### src/rtl/decoder_scan_seq.sv
// decoder_scan_seq: drives sel/en of a downstream 2-to-4 decoder so the four
// one-hot outputs are activated one at a time, each held for a latched dwell
// time, optionally separated by en=0 blanking cycles, skipping masked channels.
// Optional feature macro: SCAN_WRAP_PULSE_EN adds a one-cycle wrap_pulse output
// that marks the start of each new sweep.
//
// Handshake: start is a level sampled only in IDLE; stop is a level sampled
// every cycle while busy and remembered until the current dwell ends. There is
// no ready signal; busy=1 means further starts are ignored.
module decoder_scan_seq #(
    parameter int DWELL_W      = 8,
    parameter int BLANK_CYCLES = 1
) (
    input  logic               clk,
    input  logic               rst,
    input  logic               start,
    input  logic               stop,
    input  logic [DWELL_W-1:0] dwell,
    input  logic [3:0]         ch_mask,
    output logic [1:0]         sel,
    output logic               en,
    output logic               busy,
`ifdef SCAN_WRAP_PULSE_EN
    output logic               wrap_pulse,
`endif
    output logic [1:0]         dbg_state
);

    typedef enum logic [1:0] {
        IDLE   = 2'd0,
        ACTIVE = 2'd1,
        BLANK  = 2'd2
    } state_t;

    localparam int BW = (BLANK_CYCLES < 2) ? 1 : $clog2(BLANK_CYCLES + 1);
    localparam logic [BW-1:0] BLANK_LAST = BW'(BLANK_CYCLES);

    state_t             state, state_n;
    logic [1:0]         sel_n;
    logic               en_n, busy_n;
    logic [DWELL_W-1:0] dwell_lat, dwell_lat_n;
    logic [DWELL_W-1:0] dwell_cnt, dwell_cnt_n;
    logic [BW-1:0]      blank_cnt, blank_cnt_n;
    logic               stop_req, stop_req_n;
    logic [1:0]         nxt;
`ifdef SCAN_WRAP_PULSE_EN
    logic               wrap_n;
`endif

    // Lowest set bit of the mask; the caller guarantees the mask is non-zero.
    function automatic logic [1:0] lowest_ch(input logic [3:0] m);
        logic [1:0] idx;
        idx = 2'd0;
        for (int i = 3; i >= 0; i--) begin
            if (m[i]) idx = 2'(i);
        end
        return idx;
    endfunction

    // Next set bit above cur, wrapping 3->0; falls back to cur itself last.
    function automatic logic [1:0] next_ch(input logic [3:0] m, input logic [1:0] cur);
        logic [1:0] idx;
        logic [1:0] cand;
        logic       found;
        idx   = cur;
        found = 1'b0;
        for (int i = 1; i <= 4; i++) begin
            cand = cur + 2'(i);
            if (!found && m[cand]) begin
                idx   = cand;
                found = 1'b1;
            end
        end
        return idx;
    endfunction

    assign dbg_state = state;

    // Next-state and registered-output computation for the scan FSM.
    always_comb begin
        state_n     = state;
        sel_n       = sel;
        en_n        = en;
        busy_n      = busy;
        dwell_lat_n = dwell_lat;
        dwell_cnt_n = dwell_cnt;
        blank_cnt_n = blank_cnt;
        stop_req_n  = stop_req;
`ifdef SCAN_WRAP_PULSE_EN
        wrap_n      = 1'b0;
`endif
        nxt         = next_ch(ch_mask, sel);

        case (state)
            IDLE: begin
                // stop in the same cycle as start wins
                if (start && !stop && (ch_mask != 4'b0000)) begin
                    state_n     = ACTIVE;
                    dwell_lat_n = (dwell == '0) ? DWELL_W'(1) : dwell;
                    sel_n       = lowest_ch(ch_mask);
                    en_n        = 1'b1;
                    busy_n      = 1'b1;
                    dwell_cnt_n = DWELL_W'(1);
                    stop_req_n  = 1'b0;
                end
            end

            ACTIVE: begin
                stop_req_n = stop_req | stop;
                // dwell_cnt counts en=1 cycles already shown, starting at 1
                if (dwell_cnt == dwell_lat) begin
                    if (stop_req || stop || (ch_mask == 4'b0000)) begin
                        state_n     = IDLE;
                        en_n        = 1'b0;
                        busy_n      = 1'b0;
                        stop_req_n  = 1'b0;
                        dwell_cnt_n = '0;
                    end else begin
                        sel_n = nxt;
`ifdef SCAN_WRAP_PULSE_EN
                        wrap_n = (nxt <= sel);
`endif
                        if (BLANK_CYCLES > 0) begin
                            // sel moves while en=0 so the decode never glitches
                            state_n     = BLANK;
                            en_n        = 1'b0;
                            blank_cnt_n = BW'(1);
                            dwell_cnt_n = '0;
                        end else begin
                            dwell_cnt_n = DWELL_W'(1);
                        end
                    end
                end else begin
                    dwell_cnt_n = dwell_cnt + DWELL_W'(1);
                end
            end

            BLANK: begin
                stop_req_n = stop_req | stop;
                if (blank_cnt == BLANK_LAST) begin
                    state_n     = ACTIVE;
                    en_n        = 1'b1;
                    blank_cnt_n = '0;
                    dwell_cnt_n = DWELL_W'(1);
                end else begin
                    blank_cnt_n = blank_cnt + BW'(1);
                end
            end

            default: begin
                state_n = IDLE;
                en_n    = 1'b0;
                busy_n  = 1'b0;
            end
        endcase
    end

    // State and output registers; reset drops en immediately.
    always_ff @(posedge clk or posedge rst) begin
        if (rst) begin
            state     <= IDLE;
            sel       <= 2'b00;
            en        <= 1'b0;
            busy      <= 1'b0;
            dwell_lat <= '0;
            dwell_cnt <= '0;
            blank_cnt <= '0;
            stop_req  <= 1'b0;
        end else begin
            state     <= state_n;
            sel       <= sel_n;
            en        <= en_n;
            busy      <= busy_n;
            dwell_lat <= dwell_lat_n;
            dwell_cnt <= dwell_cnt_n;
            blank_cnt <= blank_cnt_n;
            stop_req  <= stop_req_n;
        end
    end

`ifdef SCAN_WRAP_PULSE_EN
    // One-cycle marker for the sel update that starts a new sweep.
    always_ff @(posedge clk or posedge rst) begin
        if (rst) wrap_pulse <= 1'b0;
        else     wrap_pulse <= wrap_n;
    end
`endif

endmodule

### config.mk
export PLATFORM = ihp-sg13g2
export DESIGN_NAME = decoder_scan_seq
export DESIGN_NICKNAME = d
export VERILOG_FILES = /design/src/rtl/decoder_scan_seq.sv
export SDC_FILE = /design/constraint.sdc
export NUM_CORES = 1
export LEC_CHECK = 0
export ABC_AREA = 1
export BUFFER_PORTS_ARGS = -buffer_cell sg13g2_buf_1
export CORE_ASPECT_RATIO = 1.1
export CORE_UTILIZATION = 45
export DETAILED_ROUTE_END_ITERATION = 7
export PLACE_DENSITY_LB_ADDON = 0.15
export SKIP_LAST_GASP = 1
export SYNTH_ARGS = -nofsm -noshare
export SYNTH_HDL_FRONTEND = slang
export SYNTH_SLANG_ARGS = --single-unit
export TNS_END_PERCENT = 5
### constraint.sdc
create_clock -name clk -period 2.51 [get_ports clk]
set_input_delay 0.251 -clock clk [delete_from_list [all_inputs] [get_ports clk]]
set_output_delay 0.251 -clock clk [all_outputs]
set_load 0.02 [all_outputs]
==> results.sh, run 1 <==
export IMPL_cts_clk_slew_worst_paths_ps=40
export IMPL_die_x_microns=109
export IMPL_rsz0062_at_grt="false"
export IMPL_cp_required_ps=2590
export IMPL_root_buffer="buf_4"
export IMPL_hold_buffers=0
export IMPL_swShare=0.317
export IMPL_syn_nets=206
export IMPL_utilization=0.496
export IMPL_grt_total_usage=0.0501
export IMPL_dp_cells=213
export IMPL_ys_ff_latch=23
export IMPL_hp_class="input pin to register"
export IMPL_drtIter0Drc=61
export IMPL_critical_path_endpoint_type="register"
export IMPL_fin_crit_sh=0.506
export IMPL_synth_compound_area_frac=0.0923
export IMPL_synth_xor_area_frac=0.0904
export IMPL_critPathMaxStageDelay_ps=180
export IMPL_p_sw_uw=458
export IMPL_wl_metal4_microns=32
export IMPL_pin_count=22
export IMPL_insertion_delay_ps=190
export IMPL_p_leak_nw=197
export IMPL_arrival_ps=1350
export IMPL_cts_max_path_buffers=2
export IMPL_tapCellCount=0
export IMPL_grt_pass1_wl_microns=7230
export IMPL_die_h_microns=117
export IMPL_final_setup_viol_count=0
export IMPL_diodes=0
export IMPL_worst_slack_ps=1240
export IMPL_route_detailed_drc=0
export IMPL_setup_tns_final_ps=0
export IMPL_synthCells=190
export IMPL_yosysSeqAreaShare=0.413
export IMPL_finClkSkew_ps=4.25
export IMPL_seqPwrFrac=0.540
export IMPL_synth_comb_area_leader="simple AND/OR/NAND/NOR gates"
export IMPL_finalHoldViolCount=0
export IMPL_fanout_violations=0
export IMPL_cts_tree="done"
export IMPL_ir_worst_vdd_mv=6.42
export IMPL_maxSlewHeadroom=0.780
export IMPL_status="complete, no violations"
export IMPL_synth_simple_area_share=0.284
export IMPL_grt_max_degree=9
export IMPL_viasPerCell=5.65
export IMPL_place_gp_congestion=0.485
export IMPL_cpMaxStageDelayCell="dfrbpq_1"
export IMPL_grt_pass1_vias=1235
export IMPL_area_growth_pct=6.51
export IMPL_drive_gt1_frac=0.123
export IMPL_cts_resized_gates=0
export IMPL_cp_max_fo=8
export IMPL_core_area_sq_um=5870
export IMPL_synth_avg_cell_area_sq_um=14.4
export IMPL_yosysUniqueCellTypes=24
export IMPL_crit_family="simple AND/OR/NAND/NOR gates"
export IMPL_drt_wl_total_microns=4300
export IMPL_cts_max_level=2
export IMPL_crit_chain="buf_1 -> buf_1 -> inv_2 -> nand2_1 -> nand2_1 -> and2_1 -> nand2_1 -> a21oi_1 -> nor3_1 -> nand2_1 -> nand2_1"
export IMPL_tightest_slew_ps=553
export IMPL_fin_crit_ps=1270
export IMPL_first_pass_iters=4
export IMPL_ys_warn_count=1
export IMPL_grt_ovfl_total=0
export IMPL_vias=1237
export IMPL_rows=21
export IMPL_port_buffers=21
export IMPL_detail_route_antenna_nets=0
export IMPL_synth_mux_area_frac=0.0399
export IMPL_max_cap_violations=0
export IMPL_power_frac_clock=0.105
export IMPL_cts_setup_buffers=0
export IMPL_slew_violations=0
export IMPL_cp_start_kind="register"
export IMPL_path_buf_inv=3
export IMPL_internal_power_uw=986
export IMPL_dp_slack_ps=1210
export IMPL_wl_metal2_microns=2550
export IMPL_finalNonFillerCells=219
export IMPL_cts_sinks=23
export IMPL_critPathKind="register to register"
export IMPL_antenna_found_initial=0
export IMPL_wl_per_cell_microns=19.6
export IMPL_synth_area_sq_um=2730
export IMPL_comb_power_share=0.355
export IMPL_numCtsBuffers=5
export IMPL_metal3_length_microns=1710
export IMPL_final_cell_mix="nand2_1 (44), buf_1 (29), dfrbpq_1 (23)"
export IMPL_layout_commonest_cell="nand2_1"
export IMPL_max_freq_mhz=788
export IMPL_power_density_nw_per_um2=496
export IMPL_layout_nets=236
export IMPL_dieArea_sq_um=12800
export IMPL_crit_path_frequent_cell="nand2_1"
export IMPL_initial_core_util=0.465
export IMPL_hpwl_microns=3590
## sequential cells by signal, summed over array words and instances, names as in the netlist
register,count
en,1
sel,2
stop_req,1
busy,1
dwell_lat,8
blank_cnt,1
dwell_cnt,8
dbg_state,1
## final cells by class
type | count | area [sq um]
fill | 350 | 2960
clock buffer | 5 | 72.6
timing repair buffer | 29 | 210
sequential | 23 | 1130
clock inverter | 1 | 5.44
inverter | 19 | 111
multi-input combinational | 142 | 1380
## path summary, 6_finish.rpt
path                       cells after the start               start  slack [ps]                  endpoint
setup / recovery                              11  sel[0]$_DFFE_PP0P_        1240        sel[1]$_DFFE_PP0P_
hold / removal                                 3            dwell[7]         240  dwell_lat[7]$_DFFE_PP0P_
setup reg to reg                              11  sel[0]$_DFFE_PP0P_        1240        sel[1]$_DFFE_PP0P_
hold reg to reg                                2    busy$_DFFE_PP0P_         300          busy$_DFFE_PP0P_
max in group asynchronous                      4                 rst        1660  dwell_cnt[2]$_DFFE_PP0P_
min in group asynchronous                      2                 rst         330  dwell_lat[1]$_DFFE_PP0P_
## worst min-delay path: stages
cell and delay (ps):
buf_1 60, inv_1 30, o21ai_1 50
## stage by stage
stage	cell area, sq um	hold WS (ps)	power, mW
after floorplan	2730	276	1.22
after global placement	2830	282	1.28
after detailed placement	2830	282	1.30
after CTS	2910	237	1.45
after global routing	2910	235	1.55
final	2910	244	1.44
## synthesized netlist by cell type (all sizes together)
library cell	number	area share
and2	2	0.0066
nor2b	1	0.0033
nand4	1	0.0040
o21ai	17	0.056
nor3	4	0.013
buf	6	0.041
a21o	1	0.0047
nand3	12	0.040
dfrbpq	23	0.41
inv	19	0.041
nand2	56	0.16
nor2	16	0.048
nor4	1	0.0040
xor2	3	0.016
mux2	6	0.040
a21oi	7	0.027
a22oi	1	0.0040
xnor2	14	0.074
## logic make-up (layout without fill, tap and decap cells)
kind of cell | count (synthesis) | after routing
DFF | 23 | 23
and+or+nand+nor | 93 | 93
AOI/OAI and AO/OA | 26 | 26
buffers and inverters | 25 | 54
xor gates and xnor gates | 17 | 17
muxes | 6 | 6
## metal layers
metal,GRT usage,share of wire,vias up
Metal5,0,0,-
Metal4,0,0.0074,0
Metal3,0.0722,0.40,6
Metal2,0.137,0.59,548
Metal1,-,-,683
## power by group through the flow
stage / Combinational, mW / Sequential [mW] / Clock [mW]
final: 0.512 / 0.780 / 0.151
after global placement: 0.494 / 0.784 / 0
after global routing: 0.578 / 0.797 / 0.171
after CTS: 0.513 / 0.782 / 0.155
after detailed placement: 0.510 / 0.788 / 0
after floorplan: 0.439 / 0.785 / 0
No activity file was read; power rests on OpenSTA's default activity.
==> run 2, diff against run 1 <==
--- a/config.mk
+++ b/config.mk
@@ -5,7 +5,7 @@
 export SDC_FILE = /design/constraint.sdc
 export NUM_CORES = 1
 export LEC_CHECK = 0
-export ABC_AREA = 1
+export ABC_AREA = 0
 export BUFFER_PORTS_ARGS = -buffer_cell sg13g2_buf_1
 export CORE_ASPECT_RATIO = 1.1
 export CORE_UTILIZATION = 45
==> constraint.sdc (replaced) <==
create_clock -name clk -period 1.3 [get_ports clk]
set_input_delay 0.13 -clock clk [delete_from_list [all_inputs] [get_ports clk]]
set_output_delay 0.13 -clock clk [all_outputs]
set_load 0.02 [all_outputs]
==> run 2 against run 1 <==
Against the previous run: first-iteration DRC count grew 26%; sequential share of layout area increased by 1.3 points; clock skew fell by 1.5 ps; synthesized cell count fell by 17%; synthesized area decreased by 5.6%; register-to-register slack worse by 1200 ps; largest power group unchanged; sequential power increased by 97%; critical path depth fell by 5; sequential cell count unchanged.
==> results.sh, run 2 <==
export IMPL_status="complete, no violations"
export IMPL_power_mw=2.79
export IMPL_finalNonFillerCells=197
export IMPL_maxSlewHeadroom=0.847
export IMPL_arrival_ps=1310
export IMPL_diodes=0
export IMPL_wl_per_cell_microns=22.6
export IMPL_layout_nets=214
export IMPL_cts_tree="done"
export IMPL_critical_path_endpoint_type="register"
export IMPL_ir_worst_vdd_mv=9.72
export IMPL_wl_metal4_microns=107
export IMPL_setup_tns_final_ps=0
export IMPL_cts_max_path_buffers=2
export IMPL_top_regs="dwell_cnt x8, dwell_lat x8, sel x2"
export IMPL_grt_total_usage=0.0552
export IMPL_viasPerCell=6.40
export IMPL_finalHoldViolCount=0
export IMPL_grt_pass1_wl_microns=7440
export IMPL_cp_startpoint="dwell_cnt[5]$_DFFE_PP0P_"
export IMPL_min_from="dwell[0]"
export IMPL_tapCellCount=0
export IMPL_cts_clk_slew_worst_paths_ps=50
export IMPL_route_detailed_drc=0
export IMPL_holdPathStages=3
export IMPL_synth_top_area_share=0.437
export IMPL_hold_buffers=0
export IMPL_utilization=0.520
export IMPL_antenna_found_initial=0
export IMPL_detail_route_antenna_nets=0
export IMPL_dp_cells=190
export IMPL_syn_nets=173
export IMPL_critPathKind="register to register"
export IMPL_yosysUniqueCellTypes=28
export IMPL_finClkSkew_ps=2.70
export IMPL_yosysSeqAreaShare=0.437
export IMPL_yosysMostFrequentCell="dfrbpq_1"
export IMPL_placedInstanceArea_sq_um=2730
export IMPL_synthFlopType="dfrbpq_1"
export IMPL_drt_wl_total_microns=4460
export IMPL_yosysTopAreaCell="dfrbpq_1"
export IMPL_n_fill_cell=309
export IMPL_wl_metal2_microns=2370
export IMPL_synth_avg_cell_area_sq_um=16.4
export IMPL_initial_core_util=0.477
export IMPL_die_h_microns=114
export IMPL_vias=1261
export IMPL_drive_gt1_frac=0.0406
export IMPL_first_pass_iters=4
export IMPL_cp_required_ps=1380
export IMPL_root_buffer="buf_4"
export IMPL_grt_pass1_vias=1259
export IMPL_drtIter0Drc=77
export IMPL_grt_max_degree=9
export IMPL_port_buffers=21
export IMPL_pin_count=22
export IMPL_fanout_violations=0
export IMPL_cts_sinks=23
export IMPL_area_growth_pct=9.15
export IMPL_grt_ovfl_total=0
export IMPL_final_setup_viol_count=0
export IMPL_fin_crit_sh=0.947
export IMPL_postLayoutCellArea_sq_um=2810
export IMPL_synthTopCellsByCount="dfrbpq_1 (23), a21oi_1 (18), o21ai_1 (12), mux2_1 (10), nand2_1 (10)"
export IMPL_cp_max_fo=5
export IMPL_hpwl_microns=3550
export IMPL_hp_class="input pin to register"
export IMPL_cp_start_kind="register"
export IMPL_synth_mux_area_frac=0.0704
export IMPL_insertion_delay_ps=190
export IMPL_timing_rr_start="dwell_cnt[5]$_DFFE_PP0P_"
export IMPL_numCtsBuffers=5
export IMPL_die_x_microns=107
export IMPL_synth_area_leaders="dfrbpq_1 (44%), mux2_1 (7.0%), a21oi_1 (6.3%)"
export IMPL_synth_area_sq_um=2580
export IMPL_reg2reg_to="sel[1]$_DFFE_PP0P_"
export IMPL_ys_ff_latch=23
export IMPL_r2r_cells=6
export IMPL_synth_comb_area_leader="simple AND/OR/NAND/NOR gates"
export IMPL_slew_violations=0
export IMPL_ys_warn_count=1
export IMPL_synth_compound_area_frac=0.139
export IMPL_crit_end="sel[1]$_DFFE_PP0P_"
export IMPL_cts_setup_buffers=0
export IMPL_synth_xor_area_frac=0.0507
export IMPL_tightest_slew_ps=383
export IMPL_rows=20
export IMPL_place_gp_congestion=0.488
export IMPL_metal3_length_microns=1980
export IMPL_max_freq_mhz=812
export IMPL_cts_max_level=2
export IMPL_synth_simple_area_share=0.232
export IMPL_cts_resized_gates=0
export IMPL_dieArea_sq_um=12300
export IMPL_final_cell_mix="buf_1 (37), dfrbpq_1 (23), a21oi_1 (18)"
export IMPL_core_area_sq_um=5410
export IMPL_layout_commonest_cell="buf_1"
export IMPL_power_density_nw_per_um2=994
export IMPL_rsz0062_at_grt="false"
export IMPL_reg2reg_slack_ps=70
export IMPL_max_cap_violations=0
export IMPL_p_leak_nw=174
export IMPL_fin_crit_ps=1230
export IMPL_synthCells=157
run 2: cell types whose count changed after synthesis, moves of 6 or more:
cell / change
a21oi_1: +13
inv_1: -7
nand2_1: -34
nand2_2: -12
nand3_1: -9
or2_1: +7
xnor2_1: -6
run 2: final cells by class:
class	instances	area, sq um	share of cell area
Clock buffer	5	72.6	0.0258
Inverter	8	43.5	0.0155
Clock inverter	1	5.44	0.00194
Multi-Input combinational cell	120	1270	0.451
Sequential cell	23	1130	0.401
Timing Repair Buffer	40	296	0.105
run 2: worst min-delay path by stage:
stage and end:
4_1_cts dwell_lat[0]$_DFFE_PP0P_, 3_5_place_dp stop_req$_DFFE_PP0P_, 3_3_place_gp busy$_DFFE_PP0P_, 6_report dwell_lat[0]$_DFFE_PP0P_, 5_1_grt dwell_lat[0]$_DFFE_PP0P_, 2_1_floorplan dwell_lat[0]$_DFFE_PP0P_
run 2: power by group:
part	switching (mW)	internal, mW
registers	0.166	1.37
logic	0.509	0.451
clock network	0.151	0.144
total	0.826	1.97
run 2: through the flow:
stage | setup WS [ps] | hold WS, ps
floorplan | 103 | 250
global placement | 76.9 | 293
detailed placement | 49.1 | 299
CTS | 42.3 | 128
global route | 1.42 | 127
finish | 68.6 | 138
run 2: per-layer routing:
| layer | GRT usage | part of all wire |
|---|---|---|
| Metal3 | 0.0843 | 0.44 |
| Metal2 | 0.143 | 0.53 |
| Metal4 | 0 | 0.024 |
| Metal5 | 0 | 0 |
run 2: cells by family after synthesis:
group	after synthesis
and+or+nand+nor	64
buffers and inverters	14
DFF	23
AOI/OAI and AO/OA	37
muxes	10
xor gates and xnor gates	9
run 2: critical path, stage by stage (launching register included):
cell and delay, ps:
dfrbpq_1 230, xnor2_1 130, and4_1 190, nand3_1 130, a221oi_1 160, buf_2 120, mux2_1 150
